===== config.mk =====
export PLATFORM = ihp-sg13g2
export DESIGN_NAME = regfile_port_arbiter
export DESIGN_NICKNAME = d
export VERILOG_FILES = /design/src/rtl/lapido_pkg.sv /design/src/rtl/rr_arbiter2.sv /design/src/rtl/regfile_port_arbiter.sv
export SDC_FILE = /design/constraint.sdc
export NUM_CORES = 1
export LEC_CHECK = 0
export BUFFER_PORTS_ARGS = -buffer_cell sg13g2_buf_4
export CAP_MARGIN = 20
export CORE_UTILIZATION = 31
export CTS_BUF_LIST = sg13g2_buf_16
export CTS_CLUSTER_DIAMETER = 150
export DETAILED_ROUTE_END_ITERATION = 12
export GPL_ROUTABILITY_DRIVEN = 0
export PLACE_DENSITY = 0.84
export SETUP_SLACK_MARGIN = 0.2
export SYNTH_ARGS = -nofsm -noshare
export SYNTH_HDL_FRONTEND = slang
export SYNTH_HIERARCHICAL = 1
export SYNTH_SLANG_ARGS = --single-unit

===== constraint.sdc =====
create_clock -name clock -period 1.4 [get_ports clock]
set_input_delay 0.14 -clock clock [delete_from_list [all_inputs] [get_ports clock]]
set_output_delay 0.14 -clock clock [all_outputs]
set_load 0.03 [all_outputs]

===== src/rtl/lapido_pkg.sv =====
// Shared widths and arbiter state encoding for the register-file port arbiter.
package lapido_pkg;

    localparam int unsigned DATA_W = 32;
    localparam int unsigned ADDR_W = 4;

    typedef enum logic [1:0] {
        StIdle  = 2'd0,
        StWrite = 2'd1,
        StRead  = 2'd2
    } state_e;

endpackage


===== src/rtl/rr_arbiter2.sv =====
// Two-way round-robin selector; the pointer moves past the granted requester
// only when the caller actually consumes the grant.
module rr_arbiter2 (
    input  logic       clock,
    input  logic       reset,
    input  logic [1:0] req,
    input  logic       advance,
    output logic [1:0] gnt
);

    logic rr_q, rr_d;

    always_comb begin
        gnt = req;
        if (req == 2'b11) begin
            gnt = rr_q ? 2'b10 : 2'b01;
        end
    end

    // After granting wr0 the pointer favours wr1 next, and vice versa.
    always_comb begin
        rr_d = rr_q;
        if (advance && (gnt != 2'b00)) begin
            rr_d = gnt[0];
        end
    end

    always_ff @(posedge clock) begin
        if (!reset) begin
            rr_q <= 1'b0;
        end else begin
            rr_q <= rr_d;
        end
    end

endmodule


===== src/rtl/regfile_port_arbiter.sv =====
// Arbitrates two writeback ports and one operand-read port onto a single-ported
// register file with synchronous reads; reads win after STARVE_MAX write grants.
module regfile_port_arbiter #(
    parameter int unsigned DATA_W     = lapido_pkg::DATA_W,
    parameter int unsigned ADDR_W     = lapido_pkg::ADDR_W,
    parameter int unsigned STARVE_MAX = 2
) (
    input  logic              clock,
    input  logic              reset,
    input  logic              wr0_valid,
    output logic              wr0_ready,
    input  logic [ADDR_W-1:0] wr0_addr,
    input  logic [DATA_W-1:0] wr0_data,
    input  logic              wr1_valid,
    output logic              wr1_ready,
    input  logic [ADDR_W-1:0] wr1_addr,
    input  logic [DATA_W-1:0] wr1_data,
    input  logic              rd_valid,
    output logic              rd_ready,
    input  logic [ADDR_W-1:0] rd_addr_a,
    input  logic [ADDR_W-1:0] rd_addr_b,
    output logic              rd_resp_valid,
    output logic [DATA_W-1:0] rd_data_a,
    output logic [DATA_W-1:0] rd_data_b,
    output logic              rf_enable,
    output logic [ADDR_W-1:0] rf_in_c,
    output logic [DATA_W-1:0] rf_e,
    output logic [ADDR_W-1:0] rf_out_a,
    output logic [ADDR_W-1:0] rf_out_b,
    input  logic [DATA_W-1:0] rf_a,
    input  logic [DATA_W-1:0] rf_b
);

    import lapido_pkg::*;

    localparam int unsigned SW = $clog2(STARVE_MAX + 2);

    state_e            state_q, state_d;
    logic [SW-1:0]     starve_q, starve_d;
    logic [ADDR_W-1:0] out_a_q, out_a_d;
    logic [ADDR_W-1:0] out_b_q, out_b_d;

    logic [1:0] wr_req, wr_gnt;
    logic       any_wr, starved, rd_grant, wr_grant;

    // Requests are masked during reset so nothing is granted or advanced.
    assign wr_req = {wr1_valid, wr0_valid} & {2{reset}};
    assign any_wr = |wr_req;

    rr_arbiter2 u_rr_arbiter2 (
        .clock   (clock),
        .reset   (reset),
        .req     (wr_req),
        .advance (wr_grant),
        .gnt     (wr_gnt)
    );

    always_comb begin
        starved  = (starve_q == SW'(STARVE_MAX));
        rd_grant = reset && rd_valid && (!any_wr || starved);
        wr_grant = any_wr && !rd_grant;

        wr0_ready = wr_grant && wr_gnt[0];
        wr1_ready = wr_grant && wr_gnt[1];
        rd_ready  = rd_grant;

        rf_enable = wr_grant;
        rf_in_c   = wr_gnt[1] ? wr1_addr : wr0_addr;
        rf_e      = wr_gnt[1] ? wr1_data : wr0_data;

        // Read addresses are held so the register file keeps presenting them.
        rf_out_a = rd_grant ? rd_addr_a : out_a_q;
        rf_out_b = rd_grant ? rd_addr_b : out_b_q;

        rd_resp_valid = reset && (state_q == StRead);
        rd_data_a     = rf_a;
        rd_data_b     = rf_b;
    end

    always_comb begin
        state_d  = StIdle;
        starve_d = starve_q;
        out_a_d  = rf_out_a;
        out_b_d  = rf_out_b;

        if (wr_grant) begin
            state_d = StWrite;
        end else if (rd_grant) begin
            state_d = StRead;
        end

        if (!rd_valid || rd_grant) begin
            starve_d = '0;
        end else if (wr_grant && !starved) begin
            starve_d = starve_q + SW'(1);
        end
    end

    always_ff @(posedge clock) begin
        if (!reset) begin
            state_q  <= StIdle;
            starve_q <= '0;
            out_a_q  <= '0;
            out_b_q  <= '0;
        end else begin
            state_q  <= state_d;
            starve_q <= starve_d;
            out_a_q  <= out_a_d;
            out_b_q  <= out_b_d;
        end
    end

endmodule


==> Word level (Yosys, flattened, before mapping) <==
Cells that the tools add are included.
{ "word_totals": {"register_bits": 13, "out_inout_bits": 113} }
{ "classes": {"n_bitwise": 2, "addsub": 1, "reduce_logical": 18, "eq_ne": 3, "mux": 8} }
{ "ops": {"columns": ["operator", "n"], "rows": [
  ["$mux 32", 1],
  ["$mux 4", 3],
  ["$logic_and 1x1->1", 8],
  ["$eq 2x2->1 const B", 3],
  ["$mux 2", 3],
  ["$reduce_or 2->1", 3],
  ["$logic_not 1->1", 4],
  ["$add 2x1->2 const B", 1],
  ["$and 2x2->2", 1],
  ["$logic_or 1x1->1", 2],
  ["$reduce_bool 2->1", 1],
  ["$mux 1", 1],
  ["$not 1->1", 1]
]} }

==> Logic depth before layout (Yosys ltp) <==
Gate-level depths: netlist (run 1).
{ "depth": {"ltp_word": 8, "mapped_depth": 7} }

==> Hierarchy <==
The synthesis (run 1) kept the hierarchy.
{ "modules_own_cells": {"columns": ["mod", "cells_each", "seq_area_each_um2", "area_per_inst_um2", "n_inst"], "rows": [
  ["regfile_port_arbiter", 161, 587.9, 2333.3, 1],
  ["rr_arbiter2", 10, 49.0, 121.6, 1]
]} }

==> Worst setup path before layout (run 1) <==
No wires, ideal clock.
{ "synth_path": {"path_type": "input to output", "startpoint": "in reset", "endpoint": "out rf_e[10]", "t_required_ns": 1.260, "path_stages": 7, "t_arrival_ns": 1.034, "slack_ns": 0.226, "path_buffers": 3, "path_cell_list": "buf_1 > and2_1 > nand2b_1 > and2_1 > buf_2 > buf_2 > mux2_1"} }
{ "synth_via": {"elab_chain_len": 4} }
{ "synth_rtl": {"columns": ["element", "line_no", "source"], "rows": [
  ["from (decl)", "regfile_port_arbiter.sv:9", "input logic reset,"],
  ["$and 2x2->2", "regfile_port_arbiter.sv:47", "assign wr_req = {wr1_valid, wr0_valid} & {2{reset}};"],
  ["named net wr_req[0]", "regfile_port_arbiter.sv:43", "logic [1:0] wr_req, wr_gnt;"],
  ["$eq 2x2->1", "rr_arbiter2.sv:15", "if (req == 2'b11) begin"],
  ["$mux 2", "rr_arbiter2.sv:15", null],
  ["named net wr_gnt[1]", "regfile_port_arbiter.sv:43", null],
  ["$mux 32", "regfile_port_arbiter.sv:69", "rf_e = wr_gnt[1] ? wr1_data : wr0_data;"],
  ["to (decl)", "regfile_port_arbiter.sv:27", "output logic [DATA_W-1:0] rf_e,"]
]} }
The timed path passes the listed nets, and every way through them passes these cells.

==> Worst setup path after layout (run 1) <==
{ "layout_path": {"startpoint": "reg u_rr_arbiter2.rr_q", "endpoint": "out rf_in_c[1]"} }
{ "layout_via": {"elab_chain_len": 3} }
{ "layout_rtl": {"columns": ["element", "line_no", "source"], "rows": [
  ["from (decl)", "rr_arbiter2.sv:11", "logic rr_q, rr_d;"],
  ["from (signal assigned)", "rr_arbiter2.sv:32", "rr_q <= rr_d;"],
  ["$mux 2", "rr_arbiter2.sv:16", "gnt = rr_q ? 2'b10 : 2'b01;"],
  ["$mux 2", "rr_arbiter2.sv:15", null],
  ["named net wr_gnt[1]", "regfile_port_arbiter.sv:43", null],
  ["$mux 4", "regfile_port_arbiter.sv:68", "rf_in_c = wr_gnt[1] ? wr1_addr : wr0_addr;"],
  ["to (decl)", "regfile_port_arbiter.sv:26", "output logic [ADDR_W-1:0] rf_in_c,"]
]} }
The timed path passes the listed nets, and every way through them passes these cells.

==> impl_metrics.ini, run 1 <==
[run_status]
status = finished, final reports clean

[clock_network]
cts.clk_slew.worst_paths_ps = 20
cts_tree = built
cts_htree_levels = 1
cts.sinks = 13
clock_latency_ps = 120
clockBufferDepth = 2
root_buffer = buf_16
cts_buffers = 3

[layout]
final_common_cell = buf_4
syn_to_final_growth_pct = 74.4
layout-drive-gt1-share_pct = 58.2
fill_cells = 427
mostFrequentLayoutCells = 134 x buf_4, 45 x mux2_1, 13 x dfrbpq_1, 13 x tiehi, 12 x and2_1
nets = 418
diodes = 0

[setup_path]
cpPeakStageDelay_ps = 190
r2r_slack_ps = 310
cp.depth = 6
crit_buf_inv = 3
critPathCaptureType = output port
critPathTopFamily = buffers and inverters
required_ps = 1260
worstPathMaxFanout = 8
r2r_cells = 6
criticalPathCategory = flip-flop to output port
crit_arrival_ps = 1000
start_kind = flip-flop
timing.rr.end = out_a_q[1]
path_cells = nand2b_1 -> and2_2 -> buf_8 -> buf_2 -> mux2_1 -> buf_4
r2r-start = starve_q[0]
crit_slowest_cell = dfrbpq_1

[power]
combPwrFrac_pct = 33.8
p_sw_share_pct = 21.2
power_uw = 1430
powerDensity_nw_per_um2 = 333
peakVddDrop_mv = 3.93
power_frac_seq_pct = 36.9
p_clk_share_pct = 29.2
p_leak_uw = 0.258
p_int_uw = 1120
p_sw_uw = 303

[sta]
setup-tns-final_ps = 0
worst_slew_pin_slew_ps = 134
fin_skew_ps = 0.192
drv_fanout = 0
slew_viol_final = 0
rsz0062_at_grt = yes
fmax_ghz = 0.880
relSlewSlack_pct = 94.7
finalSetupViolations = 0
layout_setup_ws_ps = 263
finalHoldViolCount = 0
fin_crit_sh_pct = 81.2
min_period_ps = 1140

[global_route]
antenna_found_initial = 0
overflow = 0
grtUsageTotal_pct = 7.50
grt_max_degree = 9
grt_pass1_wl_um = 12500
grt_pass1_vias = 1551

[floorplan]
initial_core_util_pct = 32.0
rows = 23
die-width_um = 124
die_h_um = 124
coreArea_um2 = 7680
pin_count = 262
die_area_um2 = 15400
num_tap_cells = 0

[placed_design]
hpwlAfterDp_um = 7820
place_ws_ps = 140
io_buffers = 133

[synth]
synth_cells = 171
avgSynthCellArea_um2 = 14.4
yosysSeqAreaShare_pct = 25.9
synth_area_um2 = 2450
ys_ff_latch = 13
yosysWarnings = 4
synth_cell_types = 21

[drt]
vias = 1312
drt-initial-drc-count = 50
detail_route.first_pass.iterations = 4
vias_per_cell = 4.90
wire_per_inst_um = 32.3
ant_nets = 0
drc = 0
wirelength_um = 8650

[hold_path]
hp-start = rd_valid
whs_path_depth = 3
min_path_type = input port to flip-flop
holdPathEnd = state_q[1]

[job]
drv_cap = 0
## tightest hold or removal path, cell delays in order
cell and delay (ps):
buf_4 60, nand2_2 60, a21oi_1 30
## metal layers
layer | wire, µm | GRT usage, %
Metal3 | 3980 | 13.0
Metal4 | 24 | 0.214
Metal2 | 4650 | 17.3
Metal5 | 0 | 0
## synth_stat cells, drive strengths merged
library cell	n	share of area [%]
tiehi	2	0.59
inv	2	0.44
nand3	1	0.37
mux2	52	39
a21oi	3	1.3
and2	13	4.8
nor4	2	0.89
nor2	2	0.59
nand3b	1	0.52
buf	70	22
nand2	4	1.3
o21ai	1	0.37
or2	1	0.44
dfrbpq	13	26
nand2b	2	0.74
and3	2	1.0
## timing repair
| item | in CTS | in global routing |
|---|---|---|
| hold buffers | 0 | 0 |
| pin swaps | 1 | 0 |
| setup endpoints to repair | 40 | 36 |
| gates cloned | 0 | 0 |
| resized for setup | 4 | 5 |
| setup buffers | 4 | 3 |
## worst max-delay path by stage
stage / from / slack (ps) / end
6_report: u_rr_arbiter2/rr_q / 260 / rf_in_c[1]
4_1_cts: u_rr_arbiter2/rr_q / 200 / rf_e[12]
3_3_place_gp: reset / 170 / rf_e[18]
5_1_grt: u_rr_arbiter2/rr_q / 190 / rf_e[28]
3_5_place_dp: reset / 140 / rf_e[12]
2_1_floorplan: reset / 230 / rf_e[10]
## state kept, by name, summed over array words and instances, names as in the netlist
name,cells
state_q,2
out_b_q,4
out_a_q,4
starve_q,2
u_rr_arbiter2/rr_q,1
## stage by stage
| stage | hold slack [ps] | cells | instance area (µm²) | util [%] |
|---|---|---|---|---|
| finish | 206 | 268 | 4280 | 55.7 |
| global route | 213 | 268 | 4280 | 55.7 |
| CTS | 200 | 265 | 4250 | 55.3 |
| detailed placement | 280 | 257 | 4040 | 52.7 |
| global placement | 279 | 257 | 4040 | 52.7 |
| floorplan | 239 | 182 | 2530 | - |
## logic make-up after synthesis
kind of cell / count (synthesis) / synth area share (%)
AOI/OAI and AO/OA: 4 / 1.70
buffers and inverters: 72 / 22.1
other: 2 / 0.591
DFF: 13 / 25.9
muxes: 52 / 39.0
and+or+nand+nor: 28 / 10.7
## power groups by stage
stage	Combinational, µW	Sequential [µW]	Clock, µW
2_1_floorplan	336	529	0
3_3_place_gp	469	530	0
3_5_place_dp	475	531	0
4_1_cts	484	527	426
5_1_grt	510	528	438
6_report	483	527	417
## area by class of cell
| class | count | area [µm²] | area share [%] |
|---|---|---|---|
| tie cells | 13 | 94.3 | 2.20 |
| clock inverters | 1 | 5.44 | 0.127 |
| inverters | 2 | 10.9 | 0.254 |
| multi-input cells | 84 | 1260 | 29.5 |
| repair buffers | 152 | 2130 | 49.9 |
| clock buffers | 3 | 136 | 3.18 |
| flip-flops and latches | 13 | 637 | 14.9 |
Power figures use the tool's default switching activity.
==> inputs of run 2 (changes only) <==
- ABC_AREA: default -> 1
- CORE_UTILIZATION: 31 -> 28
- PLACE_DENSITY: 0.84 -> 0.79
- clock period: 1.4 -> 1 ns (I/O delays scaled with it)
==> run 2 against run 1 <==
Global-route usage up 0.40 points. The flow now finishes with violations (setup timing). Sequential power grew 42%. Clock power up 41%. Combinational power is 110% higher. Final cell count is 24% higher. Clock skew up 0.86 ps. Largest cell class unchanged.
==> impl_metrics.ini, run 2 <==
[floorplan]
num_tap_cells = 0
initial_core_util_pct = 29.6
die-width_um = 130
die_area_um2 = 17000
pin_count = 262
coreArea_um2 = 8580
rows = 24
die_h_um = 130

[synth]
yosysSeqAreaShare_pct = 25.1
synthTopCellsByArea = mux2_1 26%, dfrbpq_1 25%, buf_1 18%
yosysWarnings = 4
yosysTopAreaCell = mux2_1
synth_cells = 208
synth_ff_type = dfrbpq_1
ys_ff_latch = 13
avgSynthCellArea_um2 = 12.2
synth_area_um2 = 2540
yosysMostFrequentCell = buf_1
synth_cell_types = 18
synth_common_cells = 64 x buf_1, 36 x mux2_1, 31 x inv_1, 14 x nand2_2, 13 x dfrbpq_1
netlist.area_leader.share_pct = 25.7

[sta]
relSlewSlack_pct = 94.9
fmax_ghz = 0.956
drv_fanout = 0
layout_setup_ws_ps = -45.9
finalSetupViolations = 35
fin_skew_ps = 1.05
min_period_ps = 1050
rsz0062_at_grt = yes
fin_crit_sh_pct = 105
slew_viol_final = 0
finalHoldViolCount = 0
worst_slew_pin_slew_ps = 128

[clock_network]
cts.clk_slew.worst_paths_ps = 20
clockBufferDepth = 2
cts_buffers = 3
cts_htree_levels = 1
cts_tree = built
root_buffer = buf_16
cts.sinks = 13
clock_latency_ps = 120

[layout]
fill_cells = 426
seqCellArea_um2 = 640
post-route-util_pct = 60.9
diodes = 0
final_common_cell = buf_4
multi_input_area_um2 = 1280
mostFrequentLayoutCells = 102 x buf_4, 45 x buf_8, 29 x mux2_2
syn_to_final_growth_pct = 106
layout-drive-gt1-share_pct = 72.3
top_regs = out_a_q (4), out_b_q (4)
nets = 482

[placed_design]
place_ws_ps = 10.0
hpwlAfterDp_um = 8710
io_buffers = 133

[run_status]
status = finished, violations left
violations = setup timing

[global_route]
overflow = 0
grt_pass1_vias = 1683
grt_max_degree = 9
grt_pass1_wl_um = 14300
grtUsageTotal_pct = 7.90
antenna_found_initial = 0

[drt]
drc = 0
drt-initial-drc-count = 80
wirelength_um = 10900
ant_nets = 0
wire_per_inst_um = 32.7
vias_per_cell = 5.03
detail_route.first_pass.iterations = 4
vias = 1670

[hold_path]
min_path_type = input port to output port

[setup_path]
worstPathMaxFanout = 8
start_kind = flip-flop
criticalPathCategory = flip-flop to output port
critPathCaptureType = output port
required_ps = 900
crit_arrival_ps = 950
r2r_slack_ps = 50

[power]
powerDensity_nw_per_um2 = 446
peakVddDrop_mv = 3.65
p_leak_uw = 0.286

[job]
drv_cap = 0
## run 2: path summary, 6_finish.rpt
kind                           start                 end  cells after the start
hold / removal              rf_a[23]       rd_data_a[23]                      0
setup reg to reg         starve_q[0]  u_rr_arbiter2/rr_q                     10
hold reg to reg          starve_q[0]         starve_q[0]                      1
setup / recovery  u_rr_arbiter2/rr_q            rf_e[30]                      6
## run 2: metal layers
layer   GRT usage (%)  wire [µm]
Metal2           22.0       6500
Metal3           10.9       4010
Metal4          0.247        357
Metal5              0          0
## run 2: layout make-up
cell class                      count  share of cell area [%]
Clock inverter                      1                   0.104
Clock buffer                        3                    2.60
Multi-Input combinational cell     91                    24.4
Timing Repair Buffer              178                    54.8
Sequential cell                    13                    12.3
Inverter                           33                    3.99
Tie cell                           13                    1.81
## run 2: per-stage QoR
stage                     power [µW]  instances  hold WS, ps  area [µm²]  TNS [ps]
final                           2330        332          200        5230      -807
after global placement          1530        301          200        4340         0
after detailed placement        1540        301          200        4340         0
after floorplan                 1310        219          179        2760         0
after global routing            2410        332          200        5230     -2810
after CTS                       2260        326          200        4990     -1120
## run 2: power breakdown
part	internal (µW)	switching (µW)	total [µW]
registers	741	5.22	746
logic	608	388	996
clock network	440	150	590
total	1790	543	2330
## run 2: cells by family (layout without fill, tap and decap cells)
group                  after synthesis  in the layout  synth area share (%)
flip-flops                          13             13                  25.1
AO/OA/AOI/OAI                        5              5                  1.79
buffers and inverters              102            215                  28.1
multiplexers                        36             36                  25.7
AND/OR/NAND/NOR                     50             50                  18.7
other                                2             13                 0.571
## run 2: timing repair
action / in CTS / in global routing
hold endpoints to repair: 0 / 0
setup endpoints to repair: 48 / 58
gates resized for setup: 40 / 35
hold buffers: 0 / 0
setup buffers: 21 / 6
pin swaps: 7 / 5
## run 2: critical path: stages, from the launching register on
cell and delay (ps):
dfrbpq_2 190, inv_4 30, a21oi_2 110, buf_8 120
buf_1 80, mux2_2 200, buf_8 90
==> inputs of run 3 (changes only) <==
- CORE_MARGIN: default -> 22
==> run 3 against run 2 <==
Via count fell by 3.2%. Combinational power fell by 0.9%. Count of clock-buffer cells in the layout did not move. Critical path depth did not move. The flow still finishes with violations (setup timing). Worst hold slack did not move. Total power fell by 0.37%. Worst setup slack got worse by 16 ps. Largest power group unchanged. Fmax fell by 1.5%.
==> impl_metrics.ini, run 3 (same netlist as run 2, synthesis figures left out) <==
[clock_network]
cts_buffers = 3
clockBufferDepth = 2
postCtsHoldBufs = 0
root_buffer = buf_16
clock_latency_ps = 120
cts.sinks = 13
cts.clk_slew.worst_paths_ps = 20
cts_htree_levels = 1
cts_tree = built

[drt]
wirelength_um = 10700
routed-wl-metal3_um = 3840
drt-initial-drc-count = 73
wire_per_inst_um = 32.1
drc = 0
vias = 1617
ant_nets = 0
wl_metal4_um = 133
detail_route.first_pass.iterations = 4
vias_per_cell = 4.86
wl_metal2_um = 6700

[sta]
setup-tns-final_ps = -1680
layout_setup_ws_ps = -61.9
finalSetupViolations = 34
drv_fanout = 0
fin_crit_sh_pct = 106
slew_viol_final = 0
finalHoldViolCount = 0
worst_slew_pin_slew_ps = 146
fmax_ghz = 0.942
relSlewSlack_pct = 94.2
rsz0062_at_grt = yes
min_period_ps = 1060
fin_skew_ps = 2.09

[setup_path]
worstPathMaxFanout = 8
crit_arrival_ps = 960
critPathCaptureType = output port
start_kind = flip-flop
criticalPathCategory = flip-flop to output port
required_ps = 900

[floorplan]
initial_core_util_pct = 28.3
rows = 25
die_h_um = 139
pin_count = 262
coreArea_um2 = 8980
num_tap_cells = 0
die_area_um2 = 19400
die-width_um = 139

[layout]
nets = 483
layout-drive-gt1-share_pct = 69.7
top_regs = out_a_q (4), out_b_q (4)
final_common_cell = buf_4
syn_to_final_growth_pct = 104
mostFrequentLayoutCells = 101 x buf_4, 43 x buf_8, 29 x mux2_2
diodes = 0
fin_area_um2 = 5190

[power]
peakVddDrop_mv = 7.34
power_uw = 2320
powerDensity_nw_per_um2 = 448
p_leak_uw = 0.305

[placed_design]
io_buffers = 133
placed_cell_area_um2 = 4360
hpwlAfterDp_um = 9010

[global_route]
grt_max_degree = 9
grt_pass1_wl_um = 14000
antenna_found_initial = 0
grtUsageTotal_pct = 6.93
grt_pass1_vias = 1615
overflow = 0

[job]
drv_cap = 0

[hold_path]
min_path_type = input port to output port

[run_status]
violations = setup timing
status = finished, violations left
## run 3: area by class of cell
type | instances | area, µm²
clock buffer | 3 | 136
clock inverter | 1 | 5.44
fill | 489 | 3800
inverter | 33 | 212
multi-input combinational | 91 | 1270
sequential | 13 | 640
tie | 13 | 94.3
timing repair buffer | 179 | 2820
## run 3: worst max-delay path: stages, from the launching register on
cell and delay, ps:
dfrbpq_2 190, inv_4 30, a21oi_2 130, buf_8 140, buf_16 80, mux2_2 170, buf_4 100
## run 3: report_power, final
part	internal, µW	total, µW	switching (µW)
Sequential	741	747	5.99
Combinational	601	987	386
Clock	440	589	149
Total	1780	2320	542
## run 3: final timing paths
kind / start / to / slack [ps] / cells past startpoint
setup / recovery: u_rr_arbiter2/rr_q / rf_e[4] / -60 / 6
hold / removal: rf_b[15] / rd_data_b[15] / 200 / 0
setup reg to reg: starve_q[0] / u_rr_arbiter2/rr_q / 80 / 9
hold reg to reg: starve_q[0] / starve_q[0] / 270 / 1
## run 3: metal layers
metal   share of wire (%)  vias to the layer above  track usage (%)
Metal5                  0                        -                0
Metal4                1.2                        0            0.218
Metal3                 36                       33             9.21
Metal2                 63                      756             19.7
Metal1                  -                      828                -
## run 3: what timing repair did
action / CTS / global route
setup buffers: 14 / 9
gates resized for setup: 34 / 33
endpoints found under the setup margin: 55 / 60
pin swaps: 5 / 9
## run 3: through the flow
stage,util (%),hold WS [ps],instances,worst slack (ps)
floorplan,-,179,219,124
global placement,48.6,200,306,-2.67
detailed placement,48.6,200,306,-28.2
CTS,54.9,200,324,-86.7
global route,57.7,200,333,-116
finish,57.7,200,333,-61.9
